--- src/rtl/systolic_mm_array_if.sv ---
// systolic_mm_array_if
//   Operand-stream / result-row bundle for the systolic matrix-multiply engine.
//   master : producer/consumer side (drives operands and out_ready)
//   slave  : the array (drives in_ready, result row, busy)
//   mode      - arithmetic mode, sampled on the first beat of a job
//   in_*      - operand beat handshake; a_in = column k of A, b_in = row k of B
//   out_*     - row-wise readout handshake; out_row = index of presented row
//   busy      - job in progress (load, drain or read)
interface systolic_mm_array_if #(
    parameter int N     = 4,
    parameter int W     = 4,
    parameter int ACC_W = 12
);
    localparam int RW = (N > 1) ? $clog2(N) : 1;

    logic [1:0]         mode;
    logic               in_valid;
    logic               in_ready;
    logic               in_last;
    logic [N*W-1:0]     a_in;
    logic [N*W-1:0]     b_in;
    logic               out_valid;
    logic               out_ready;
    logic [N*ACC_W-1:0] out_data;
    logic [RW-1:0]      out_row;
    logic               busy;

    modport master (
        output mode, in_valid, in_last, a_in, b_in, out_ready,
        input  in_ready, out_valid, out_data, out_row, busy
    );

    modport slave (
        input  mode, in_valid, in_last, a_in, b_in, out_ready,
        output in_ready, out_valid, out_data, out_row, busy
    );
endinterface

--- src/rtl/systolic_mm_array.sv ---
// systolic_mm_array
//   N x N output-stationary systolic matrix multiplier. Operand beats (column k
//   of A, row k of B) are skewed on entry, flow right/down through the cell
//   operand registers and are accumulated in place. After the last beat the
//   array drains for 2N-1 cycles, then C is read out one row per handshake.
//   clk, rst_n - clock (rising edge), asynchronous active-low reset
//   bus        - systolic_mm_array_if.slave (operand stream, result rows, busy)
module systolic_mm_array #(
    parameter int N     = 4,
    parameter int W     = 4,
    parameter int ACC_W = 12
) (
    input logic               clk,
    input logic               rst_n,
    systolic_mm_array_if.slave bus
);
    localparam int RW = (N > 1) ? $clog2(N) : 1;
    localparam int CW = $clog2(2 * N);

    if (ACC_W < 2 * W) begin : g_bad_acc_w
        $error("systolic_mm_array: ACC_W must be >= 2*W");
    end

    typedef enum logic [1:0] {S_IDLE, S_LOAD, S_DRAIN, S_READ} state_t;

    state_t        state;
    logic [CW-1:0] cnt;
    logic [RW-1:0] row_q;
    logic [1:0]    mode_q;
    logic          in_ready_q, out_valid_q, busy_q;
    logic          accept, clr;

    assign accept = bus.in_valid & in_ready_q;
    // The first beat of a job wipes the previous result in the same edge.
    assign clr    = accept & (state == S_IDLE);

    always_ff @(posedge clk or negedge rst_n) begin
        if (!rst_n) begin
            state       <= S_IDLE;
            cnt         <= '0;
            row_q       <= '0;
            mode_q      <= 2'd0;
            in_ready_q  <= 1'b1;
            out_valid_q <= 1'b0;
            busy_q      <= 1'b0;
        end else begin
            case (state)
                S_IDLE: if (accept) begin
                    // Reserved mode 3 folds onto wrap MAC here so cells see 0..2.
                    mode_q <= (bus.mode == 2'd3) ? 2'd0 : bus.mode;
                    busy_q <= 1'b1;
                    cnt    <= '0;
                    if (bus.in_last) begin
                        state      <= S_DRAIN;
                        in_ready_q <= 1'b0;
                    end else begin
                        state <= S_LOAD;
                    end
                end
                S_LOAD: if (accept && bus.in_last) begin
                    state      <= S_DRAIN;
                    in_ready_q <= 1'b0;
                    cnt        <= '0;
                end
                S_DRAIN: begin
                    // Last beat reaches cell (N-1,N-1) and accumulates 2N-1 edges later.
                    if (cnt == CW'(2 * N - 2)) begin
                        state       <= S_READ;
                        out_valid_q <= 1'b1;
                        row_q       <= '0;
                    end else begin
                        cnt <= cnt + CW'(1);
                    end
                end
                S_READ: if (bus.out_ready) begin
                    if (row_q == RW'(N - 1)) begin
                        state       <= S_IDLE;
                        out_valid_q <= 1'b0;
                        busy_q      <= 1'b0;
                        in_ready_q  <= 1'b1;
                        row_q       <= '0;
                    end else begin
                        row_q <= row_q + RW'(1);
                    end
                end
                default: state <= S_IDLE;
            endcase
        end
    end

    logic [W-1:0]     a_feed [N];
    logic [W-1:0]     b_feed [N];
    logic [W-1:0]     a_edge [N];
    logic [W-1:0]     b_edge [N];
    logic [W-1:0]     a_op   [N][N];
    logic [W-1:0]     b_op   [N][N];
    logic [ACC_W-1:0] acc    [N][N];

    // Non-accepted cycles (bubbles, held beats in DRAIN/READ) inject zeros.
    always_comb begin
        for (int i = 0; i < N; i++) begin
            a_feed[i] = accept ? bus.a_in[i*W +: W] : '0;
            b_feed[i] = accept ? bus.b_in[i*W +: W] : '0;
        end
    end

    // Entry skew: row operand i and column operand j are delayed i / j cycles.
    for (genvar gi = 0; gi < N; gi++) begin : g_skew
        if (gi == 0) begin : g_direct
            assign a_edge[0] = a_feed[0];
            assign b_edge[0] = b_feed[0];
        end else begin : g_delay
            logic [gi-1:0][W-1:0] a_sh, b_sh;
            always_ff @(posedge clk or negedge rst_n) begin
                if (!rst_n) begin
                    a_sh <= '0;
                    b_sh <= '0;
                end else begin
                    a_sh[0] <= a_feed[gi];
                    b_sh[0] <= b_feed[gi];
                    for (int d = 1; d < gi; d++) begin
                        a_sh[d] <= a_sh[d-1];
                        b_sh[d] <= b_sh[d-1];
                    end
                end
            end
            assign a_edge[gi] = a_sh[gi-1];
            assign b_edge[gi] = b_sh[gi-1];
        end
    end

    for (genvar gi = 0; gi < N; gi++) begin : g_row
        for (genvar gj = 0; gj < N; gj++) begin : g_col
            logic [W-1:0]     a_l, b_t, a_q, b_q;
            logic [2*W-1:0]   p;
            logic [ACC_W:0]   sum;
            logic [ACC_W-1:0] acc_q, acc_nxt;

            if (gj == 0) begin : g_a_edge
                assign a_l = a_edge[gi];
            end else begin : g_a_nbr
                assign a_l = a_op[gi][gj-1];
            end
            if (gi == 0) begin : g_b_edge
                assign b_t = b_edge[gj];
            end else begin : g_b_nbr
                assign b_t = b_op[gi-1][gj];
            end

            assign p   = {{W{1'b0}}, a_q} * {{W{1'b0}}, b_q};
            // One extra bit so saturation is detected without overflow.
            assign sum = {1'b0, acc_q} + {1'b0, ACC_W'(p)};

            always_comb begin
                acc_nxt = sum[ACC_W-1:0];
                case (mode_q)
                    2'd1:    acc_nxt = sum[ACC_W] ? '1 : sum[ACC_W-1:0];
                    2'd2:    acc_nxt = acc_q | ACC_W'((|a_q) & (|b_q));
                    default: acc_nxt = sum[ACC_W-1:0];
                endcase
            end

            always_ff @(posedge clk or negedge rst_n) begin
                if (!rst_n) begin
                    a_q   <= '0;
                    b_q   <= '0;
                    acc_q <= '0;
                end else begin
                    a_q   <= a_l;
                    b_q   <= b_t;
                    acc_q <= clr ? '0 : acc_nxt;
                end
            end

            assign a_op[gi][gj] = a_q;
            assign b_op[gi][gj] = b_q;
            assign acc[gi][gj]  = acc_q;
        end
    end

    // Readout is non-destructive; data is forced to zero outside READ.
    logic [N*ACC_W-1:0] odata;
    always_comb begin
        odata = '0;
        for (int j = 0; j < N; j++) begin
            odata[j*ACC_W +: ACC_W] = out_valid_q ? acc[row_q][j] : '0;
        end
    end

    assign bus.in_ready  = in_ready_q;
    assign bus.out_valid = out_valid_q;
    assign bus.out_data  = odata;
    assign bus.out_row   = row_q;
    assign bus.busy      = busy_q;
endmodule

--- src/flat_wrapper.sv ---
// flat-port wrapper written by rule: the top's interface ports become plain ports
module systolic_mm_array_flat 
#(
    parameter int N     = 4,
    parameter int W     = 4,
    parameter int ACC_W = 12
)
  (clk, rst_n, bus_mode, bus_in_valid, bus_in_last, bus_a_in, bus_b_in, bus_out_ready, bus_in_ready, bus_out_valid, bus_out_data, bus_out_row, bus_busy);
  systolic_mm_array_if #(.N(N), .W(W), .ACC_W(ACC_W)) bus_i ();
  input logic clk;
  input logic rst_n;
  input wire logic [$bits(bus_i.mode)-1:0] bus_mode;
  input wire logic [$bits(bus_i.in_valid)-1:0] bus_in_valid;
  input wire logic [$bits(bus_i.in_last)-1:0] bus_in_last;
  input wire logic [$bits(bus_i.a_in)-1:0] bus_a_in;
  input wire logic [$bits(bus_i.b_in)-1:0] bus_b_in;
  input wire logic [$bits(bus_i.out_ready)-1:0] bus_out_ready;
  output wire logic [$bits(bus_i.in_ready)-1:0] bus_in_ready;
  output wire logic [$bits(bus_i.out_valid)-1:0] bus_out_valid;
  output wire logic [$bits(bus_i.out_data)-1:0] bus_out_data;
  output wire logic [$bits(bus_i.out_row)-1:0] bus_out_row;
  output wire logic [$bits(bus_i.busy)-1:0] bus_busy;
  assign bus_i.mode = bus_mode;
  assign bus_i.in_valid = bus_in_valid;
  assign bus_i.in_last = bus_in_last;
  assign bus_i.a_in = bus_a_in;
  assign bus_i.b_in = bus_b_in;
  assign bus_i.out_ready = bus_out_ready;
  assign bus_in_ready = bus_i.in_ready;
  assign bus_out_valid = bus_i.out_valid;
  assign bus_out_data = bus_i.out_data;
  assign bus_out_row = bus_i.out_row;
  assign bus_busy = bus_i.busy;
  systolic_mm_array #(.N(N), .W(W), .ACC_W(ACC_W)) u_core (.clk(clk), .rst_n(rst_n), .bus(bus_i));
endmodule
--- config.mk ---
export PLATFORM = ihp-sg13g2
export DESIGN_NAME = systolic_mm_array_flat
export DESIGN_NICKNAME = d
export VERILOG_FILES = /design/src/rtl/systolic_mm_array_if.sv /design/src/rtl/systolic_mm_array.sv /design/src/flat_wrapper.sv
export SDC_FILE = /design/constraint.sdc
export NUM_CORES = 1
export LEC_CHECK = 0
export BUFFER_PORTS_ARGS = -buffer_cell sg13g2_buf_2
export CAP_MARGIN = 20
export CORE_ASPECT_RATIO = 1.75
export CORE_MARGIN = 20
export CORE_UTILIZATION = 40
export CTS_CLUSTER_SIZE = 6
export DETAILED_ROUTE_END_ITERATION = 6
export SYNTH_ARGS = -nofsm -noshare
export SYNTH_HDL_FRONTEND = slang
export SYNTH_SLANG_ARGS = --single-unit
--- constraint.sdc ---
create_clock -name clk -period 6.6 [get_ports clk]
set_input_delay 0.66 -clock clk [delete_from_list [all_inputs] [get_ports clk]]
set_output_delay 0.66 -clock clk [all_outputs]
set_load 0.1 [all_outputs]
# Yosys cells after proc, flatten, opt, wreduce, memory -nomap -nowiden
# Cells that the tools add are included.
# totals
register_bits	380
inputBits	39
out_inout_bits	53
wordCells	288
# op_classes
add_sub_neg	18
multipliers	16
n_lt_le_gt_ge	1
eq_ne	15
muxes	91
n_bitwise	35
reduce_logical	45
# ops
operator	count
$mux W12	36
$pmux W12 S2	16
$add A12 B8 Y13	16
$or A12 B12 Y12	16
$mul A4 B4 Y8	16
$reduce_or A4 Y1	32
$bmux W48 S2	1
$mux W48	2
$mux W4	8
$mux W2	10
$and A1 B1 Y1	18
$reduce_and A4 Y1	3
$eq A2 B2 Y1 const B	5
$mux W1	9
$mux W3	3
$pmux W3 S3	1
$ne A2 B1 Y1 const B	4
$pmux W2 S4	1
$ne A2 B2 Y1 const B	3
$reduce_and A6 Y1	1
$reduce_bool A3 Y1	2
$reduce_and A5 Y1	1
$eq A2 B1 Y1 const B	2
$pmux W1 S2	2
12 further kinds	13

# Longest topological paths before layout
# Gate-level depths: netlist of the first run.
# logic_depth
word_depth	5
ltp_mapped	22
ltp_nobuf	13

# Worst setup path before layout of the first run
# Ideal clock, no wire load.
# synth_path
path_type	reg-to-reg
start	reg u_core.g_row[0].g_col[0].b_q[2]
end	reg u_core.g_row[0].g_col[0].acc_q[9]
setup_ns	0.138
t_arrival_ns	2.321
required_ns	6.462
path_slack_ns	4.141
stages_incl_launch_ff	20
path_buffers	6
period_less_slack_ns	2.459
cell_sequence	dfrbpq_1 > buf_16 > nand2_2 > xnor2_1 > xnor2_1 > xor2_1 > xnor2_1 > xor2_1 > buf_8 > or3_2 > buf_8 > a221oi_1 > or4_1 > buf_4 > a221oi_1 > o21ai_1 > buf_4 > buf_8 > and2_1 > a221oi_1
# synth_via
elab_chain_len	5
# synth_rtl
item	line	text
start, declared	systolic_mm_array.sv:134	logic [W-1:0] a_l, b_t, a_q, b_q;
start signal, assigned	systolic_mm_array.sv:170	b_q <= b_t;
$mul A4 B4 Y8 (*)	systolic_mm_array.sv:150	assign p = {{W{1'b0}}, a_q} * {{W{1'b0}}, b_q};
$add A12 B8 Y13 (*)	systolic_mm_array.sv:152	assign sum = {1'b0, acc_q} + {1'b0, ACC_W'(p)};
$mux W12	systolic_mm_array.sv:157	2'd1: acc_nxt = sum[ACC_W] ? '1 : sum[ACC_W-1:0];
$pmux W12 S2 (*)	systolic_mm_array.sv:156	case (mode_q)
$mux W12 (*)	systolic_mm_array.sv:171	acc_q <= clr ? '0 : acc_nxt;
end signal, assigned	systolic_mm_array.sv:171	
end, declared	systolic_mm_array.sv:137	logic [ACC_W-1:0] acc_q, acc_nxt;
# Every way passes the cells marked *; elsewhere a longest branch is shown, timed or not.
# A chain may end at the register's enable or synchronous reset.

# Worst setup path in the final report of the first run
# layout_path
start	reg u_core.g_row[1].g_col[3].b_q[3]
end	reg u_core.g_row[1].g_col[3].acc_q[7]
# layout_via
elab_chain_len	5
# layout_rtl
item	line
start, declared	systolic_mm_array.sv:134
start signal, assigned	systolic_mm_array.sv:170
$mul A4 B4 Y8 (*)	systolic_mm_array.sv:150
$add A12 B8 Y13 (*)	systolic_mm_array.sv:152
$mux W12	systolic_mm_array.sv:157
$pmux W12 S2 (*)	systolic_mm_array.sv:156
$mux W12 (*)	systolic_mm_array.sv:171
end signal, assigned	systolic_mm_array.sv:171
end, declared	systolic_mm_array.sv:137
# Marks and branches as above.

==> flow_summary.yaml, run 1 <==
sta:
  finClkSkew_ns: 0.0165
  setup_viol: 0
  fin_tns_setup_ns: 0
  drv_fanout: 2
  relSlewSlack_pct: 74.4
  period_needed_ns: 3.43
  rsz0062_at_grt: "no"
  max_freq_ghz: 0.292
  hold_viol: 0
  slew_viol_final: 0
  fin_crit_sh_pct: 52.0
  tightest_slew_ns: 0.642
drt:
  drc: 0
  routed_wirelength_mm: 157
  first_pass_iters: 5
  drtIter0Drc: 3263
  avgRoutedWirePerCell_um: 30.9
  postRouteAntennaNets: 0
  vias_per_cell: 7.29
  vias: 37000
global_route:
  grt_pass1_vias: 33000
  grt_antenna_before_repair: 2
  track_usage_pct: 9.69
  gr-total-overflow: 0
  grt_pass1_wl_mm: 237
  grt_max_degree: 17
synth:
  synth_cell_type_count: 41
  synth-compound-area-share_pct: 20.9
  synth_flop_cell: "dfrbpq_1"
  synth_xor_area_share_pct: 7.79
  synthesis.area_mm2: 0.0678
  syn_avg_cell_area_um2: 12.9
  muxShareOfSynthArea_pct: 3.74
  ys_warn_count: 1
  ys_ff_latch: 380
  synth-simple-area-share_pct: 26.9
  syn-num-nets: 5317
  seq_area_frac_synth_pct: 27.4
  synth_comb_area_leader: "simple AND/OR/NAND/NOR gates"
  synth_cells: 5278
power:
  ir_drop_uv: 5130
  p_sw_share_pct: 35.9
  power_frac_comb_pct: 35.3
  p_switching_mw: 4.00
  p_int_mw: 7.14
  power.share.clock_pct: 23.5
  pwr-share-seq_pct: 41.2
  cellPowerDensity_mw_per_mm2: 164
  cellLeakagePower_nw: 6540
place:
  gp_congestion: 0.497
  numPlacedInstances: 4994
  io_buffers: 91
  hpwl_mm: 127
  post_dp_cell_area_mm2: 0.0641
clock_tree:
  htreeDepth: 4
  cts_root_buf: "buf_16"
  cts_hold_buf: 0
  cts.sinks: 380
  postCtsSetupRepairBufs: 0
  cts_resized: 0
  clk_pin_slew_ns: 0.03
  cts_buffers: 81
  clk_path_buf_depth: 3
  cts_tree: "built"
  clock_latency_ns: 0.34
setup_path:
  critPathArrivalTime_ns: 3.64
  rr_worst_depth: 15
  end_kind: "register"
  cp_max_fo: 8
  required_ns: 6.82
  critPathKind: "register to register"
  crit_slowest_cell: "nand4_1"
  rr_startpoint: "u_core.g_row[1].g_col[3].b_q[3]"
  r2r-end: "u_core.g_row[1].g_col[3].acc_q[7]"
  r2r_slack_ns: 3.17
  max_stage_delay_ns: 0.66
  crit_buf_inv: 2
  crit_family: "simple AND/OR/NAND/NOR gates"
  crit_chain: "buf_1, buf_1, nand2_1, xnor2_1, xnor2_1, xnor2_1, xor2_1, a221oi_1, nor2_1, a221oi_1, or2_1, a221oi_1, nand4_1, nand3b_1, and4_1"
  critPathLaunchType: "register"
die:
  core_mm2: 0.168
  rows: 143
  die_h_um: 585
  fp.dieW_um: 351
  tap_cells: 0
  initial_core_util_pct: 40.4
  ioPinCount: 92
  die_area_mm2: 0.205
worst_hold_path:
  min_from: "u_core.g_row[0].g_col[1].b_t[1]"
  worstHoldEndpoint: "u_core.g_row[0].g_col[1].b_q[1]"
  worstHoldPathType: "register to register"
  holdPathStages: 0
cells_and_area:
  final_cells: 5081
  fin_nets: 5116
  stdcell_area_mm2: 0.0678
  syn2layout_area_growth_pct: -0.0428
  fill_cells: 10800
  fin_util_pct: 40.3
  drive_gt1_share_pct: 4.00
outcome:
  violations: "max-fanout violations"
  status: "finished with violations"
job:
  maxCapViolCount: 0
==> power groups by stage <==
stage / clock (mW) / sequential, mW / combinational (mW)
detailed placement: 0 / 4.61 / 3.94
global route: 2.72 / 4.67 / 4.26
finish: 2.62 / 4.59 / 3.93
floorplan: 0 / 4.08 / 3.51
CTS: 2.63 / 4.59 / 3.96
global placement: 0 / 4.60 / 3.90
==> synthesized netlist by cell type, types with 88 or more instances <==
library cell	instances	share of area (%)
xnor2_1	280	6.0
buf_2	185	2.5
a21oi_1	412	5.5
a21o_1	152	2.8
a22oi_1	163	2.6
o21ai_1	510	6.8
nand3_1	168	2.2
dfrbpq_1	380	27
nor2_1	350	3.7
nand2_1	452	4.8
a221oi_1	142	3.0
and2_1	252	3.4
nor2b_1	92	1.2
nand4_1	112	1.8
inv_1	231	1.9
nand2b_1	99	1.3
buf_4	97	2.1
nor3_1	122	1.6
buf_1	477	5.1
or2_1	88	1.2
==> kinds of logic (layout without fill, tap and decap cells) <==
kind of cell,Yosys count,in the layout
AO/OA/AOI/OAI,1383,1383
flip-flops,380,380
XOR/XNOR,364,364
AND/OR/NAND/NOR,2027,2027
multiplexers,87,87
buffers and inverters,1037,835
other,0,5
==> stage by stage <==
stage	setup slack, ns	total power, mW	hold slack [ns]
6_report	3.17	11.1	0.186
5_1_grt	2.86	11.7	0.192
4_1_cts	3.22	11.2	0.184
3_5_place_dp	3.24	8.55	0.184
3_3_place_gp	3.27	8.51	0.184
2_1_floorplan	4.14	7.59	0.184
==> final cells by class <==
type                    instances  area (um2)  area share (%)
repair buffers                519        3930            5.80
multi-input cells            3861       40300            59.4
inverters                     234        1280            1.89
clock inverters                 1        10.9          0.0161
clock buffers                  81        3670            5.42
diodes                          5        27.2          0.0401
flip-flops and latches        380       18600            27.5
==> flip-flops by register name, indices dropped and copies added, names as in the netlist <==
signal                      cells
u_core.g_row.g_col.a_l         12
u_core.state                    2
u_core.bus.out_valid            1
u_core.g_row.g_col.b_q         64
u_core.g_row.g_col.a_q         64
u_core.g_skew.g_delay.b_sh     12
u_core.bus.out_row              2
u_core.bus.busy                 1
u_core.g_row.g_col.b_t         12
u_core.mode_q                   2
u_core.cnt                      3
u_core.g_row.g_col.acc_q      192
u_core.bus.in_ready             1
u_core.g_skew.g_delay.a_sh     12
==> worst max path at each step <==
stage	startpoint	end	slack (ns)	cells past startpoint
after detailed placement	u_core.g_row[1].g_col[3].b_q[3]	u_core.g_row[1].g_col[3].acc_q[7]	3.24	15
final	u_core.g_row[1].g_col[3].b_q[3]	u_core.g_row[1].g_col[3].acc_q[7]	3.17	15
after floorplan	u_core.g_row[0].g_col[0].b_q[2]	u_core.g_row[0].g_col[0].acc_q[9]	4.14	19
after global placement	u_core.g_row[1].g_col[3].b_q[3]	u_core.g_row[1].g_col[3].acc_q[7]	3.27	15
after CTS	u_core.g_row[0].g_col[3].a_q[1]	u_core.g_row[0].g_col[3].acc_q[1]	3.22	16
after global routing	u_core.g_row[0].g_col[3].a_q[1]	u_core.g_row[0].g_col[3].acc_q[11]	2.86	16
==> worst reg2reg max path: cells and delay by family, from the launching register on <==
| kind | cells | stage delay, ns |
|---|---|---|
| AOI/OAI and AO/OA | 3 | 0.66 |
| xor gates and xnor gates | 4 | 0.78 |
| buffers and inverters | 2 | 0.28 |
| DFF | 1 | 0.21 |
| and+or+nand+nor | 6 | 1.38 |
==> metal layers <==
metal	global-route usage, %	routed length, um	share of wire (%)	up-vias
Metal1	-	-	-	17900
Metal2	28.0	88300	56	17100
Metal3	11.4	53000	34	1944
Metal4	1.02	15600	10	13
Metal5	0	47	0.030	-
==> cells in the final DEF, fill, tap and decap left out, types with 84 or more instances in the layout <==
master	n
a21oi_1	412
nand3_1	168
nor2b_1	92
nand2_1	452
a22oi_1	163
nor2_1	350
or2_1	88
a221oi_1	142
dfrbpq_1	380
nor3_1	122
nand4_1	112
a21o_1	152
buf_1	428
nand3b_1	85
buf_2	91
nand2b_1	99
xnor2_1	280
and2_1	252
xor2_1	84
inv_1	231
o21ai_1	510
No activity file was read; power rests on OpenSTA's default activity.
==> run 2, diff against run 1 <==
- clock period: 6.6 -> 3.2 ns (I/O delays scaled with it)
==> run 2 against run 1 <==
The flow still finishes with violations (max-fanout violations). Critical endpoint is now u_core.g_row[0].g_col[3].acc_q[11]. Final area grew 0.76%. Clock skew is essentially flat. Maximum frequency grew 15%. Largest power group unchanged.
==> flow_summary.yaml, run 2 (synthesis gave the netlist of run 1 again) <==
outcome:
  status: "finished with violations"
  violations: "max-fanout violations"
sta:
  whs_ns: 0.140
  tightest_slew_ns: 0.781
  max_freq_ghz: 0.336
  relSlewSlack_pct: 68.8
  rsz0062_at_grt: "no"
  setup_viol: 0
  finClkSkew_ns: 0.0170
  hold_viol: 0
  slew_viol_final: 0
  fin_crit_sh_pct: 93.0
  period_needed_ns: 2.98
  drv_fanout: 1
  fin_tns_setup_ns: 0
cells_and_area:
  syn2layout_area_growth_pct: 0.717
  mostFrequentLayoutCells: "o21ai_1 (510), buf_1 (464), nand2_1 (451), a21oi_1 (410), dfrbpq_1 (380)"
  fin_nets: 5179
  largest-register: "u_core.g_row.g_col.acc_q"
  regArea_mm2: 0.0186
  multi_input_area_mm2: 0.0403
  fill_cells: 10700
  drive_gt1_share_pct: 4.55
  final_common_cell: "o21ai_1"
  largest_reg_flops: 192
  reg.largest.list: "u_core.g_row.g_col.acc_q x192, u_core.g_row.g_col.a_q x64, u_core.g_row.g_col.b_q x64"
  fin_util_pct: 40.6
  antenna-diode-count: 0
setup_path:
  cp_max_fo: 8
  critPathArrivalTime_ns: 3.17
  worstSetupStartpoint: "u_core.g_row[0].g_col[3].a_q[0]"
  critPathKind: "register to register"
  rr_startpoint: "u_core.g_row[0].g_col[3].a_q[0]"
  r2r_slack_ns: 0.22
  rr_worst_depth: 16
  r2r-end: "u_core.g_row[0].g_col[3].acc_q[11]"
  required_ns: 3.39
  critPathLaunchType: "register"
  end_kind: "register"
drt:
  postRouteAntennaNets: 0
  drc: 0
  first_pass_iters: 5
  vias: 37100
  routed_wirelength_mm: 159
  drtIter0Drc: 3139
  wl_metal4_mm: 16.5
  avgRoutedWirePerCell_um: 31.0
  wl_metal3_mm: 53.3
  vias_per_cell: 7.23
  wl_metal2_mm: 89.3
die:
  core_mm2: 0.168
  initial_core_util_pct: 40.4
  rows: 143
  tap_cells: 0
  die_h_um: 585
  die_area_mm2: 0.205
  fp.dieW_um: 351
  ioPinCount: 92
clock_tree:
  cts_root_buf: "buf_16"
  clock_latency_ns: 0.33
  cts.sinks: 380
  clk_pin_slew_ns: 0.03
  cts_buffers: 81
  htreeDepth: 4
  cts_tree: "built"
  clk_path_buf_depth: 3
worst_hold_path:
  worstHoldPathType: "primary input to register"
  worstHoldEndpoint: "u_core.g_row[0].g_col[1].b_t[1]"
  holdPathStages: 2
  min_from: "bus_b_in[5]"
power:
  pwr-share-seq_pct: 41.1
  cellLeakagePower_nw: 6520
  p_int_mw: 14.7
  p_switching_mw: 8.29
  power_frac_comb_pct: 35.5
  p_sw_share_pct: 36.0
  ir_drop_uv: 13900
  cellPowerDensity_mw_per_mm2: 337
  power.share.clock_pct: 23.4
place:
  gp_congestion: 0.492
  hpwl_mm: 129
  io_buffers: 91
job:
  maxCapViolCount: 0
global_route:
  grt_busiest_layer: "Metal2"
  grt_max_degree: 17
  grt_antenna_before_repair: 2
  gr-total-overflow: 0
  grt_pass1_wl_mm: 240
  grt_use_metal4_pct: 1.13
  metal3_usage_pct: 11.4
  track_usage_pct: 9.81
  grt_pass1_vias: 33000
  gr-usage-metal2_pct: 28.5
## run 2: cell types whose count changed in the layout (fill, tap and decap cells not counted), moves of 2 or more
| cell | delta |
|---|---|
| buf_4 | +2 |
| antennanp | -5 |
| a21oi_1 | -2 |
| buf_1 | +36 |
| buf_2 | +25 |
| a21oi_2 | +2 |
## run 2: area by class of cell
type / count / share of cell area (%)
multi-input cells: 3861 / 59.0
flip-flops and latches: 380 / 27.2
repair buffers: 582 / 6.51
clock buffers: 81 / 5.38
inverters: 234 / 1.88
clock inverters: 1 / 0.0159
## run 2: routing by layer
| metal | part of all wire (%) | vias to the layer above |
|---|---|---|
| Metal4 | 10 | 8 |
| Metal3 | 34 | 1968 |
| Metal5 | 0.011 | - |
| Metal2 | 56 | 17100 |
| Metal1 | - | 18100 |
## run 2: repair_timing
item	4_1_cts	5_1_grt
hold buffers	0	0
resized for setup	0	4
setup endpoints to repair	0	21
setup buffers	0	11
hold endpoints to repair	0	0
## run 2: critical path, stage by stage (launching register included)
cell and delay (ns):
dfrbpq_1 0.22, buf_2 0.15, buf_2 0.13, and2_1 0.16, nor2_1 0.06, a221oi_1 0.26, nor2_1 0.08, a22oi_1 0.21
nand4_1 0.33, a221oi_1 0.28, o21ai_1 0.17, a22oi_1 0.14, nand3_1 0.11, o21ai_1 0.14, buf_1 0.18, a21oi_1 0.09
nor4_1 0.15
## run 2: worst max-delay path by stage
stage,to,slack (ns),cells past startpoint
floorplan,u_core.g_row[0].g_col[0].acc_q[9],0.74,19
global placement,u_core.g_row[2].g_col[3].acc_q[2],0.26,14
detailed placement,u_core.g_row[2].g_col[0].acc_q[3],0.18,15
CTS,u_core.g_row[2].g_col[0].acc_q[3],0.19,15
global route,u_core.g_row[0].g_col[3].acc_q[11],0.0007,16
finish,u_core.g_row[0].g_col[3].acc_q[11],0.22,16
## run 2: power by group through the flow
stage	Sequential (mW)	Combinational, mW	Clock (mW)
finish	9.47	8.18	5.39
global placement	9.49	8.10	0
global route	9.63	8.87	5.61
detailed placement	9.51	8.18	0
CTS	9.47	8.22	5.41
floorplan	8.42	7.24	0
## run 2: per-stage QoR
step	std cells	instance area (um2)	setup slack, ns	total power [mW]
5_1_grt	5139	68300	0.000690	24.1
2_1_floorplan	5278	67800	0.741	15.7
3_3_place_gp	5046	64500	0.264	17.6
4_1_cts	5128	68200	0.193	23.1
6_report	5139	68300	0.223	23.0
3_5_place_dp	5046	64500	0.180	17.7
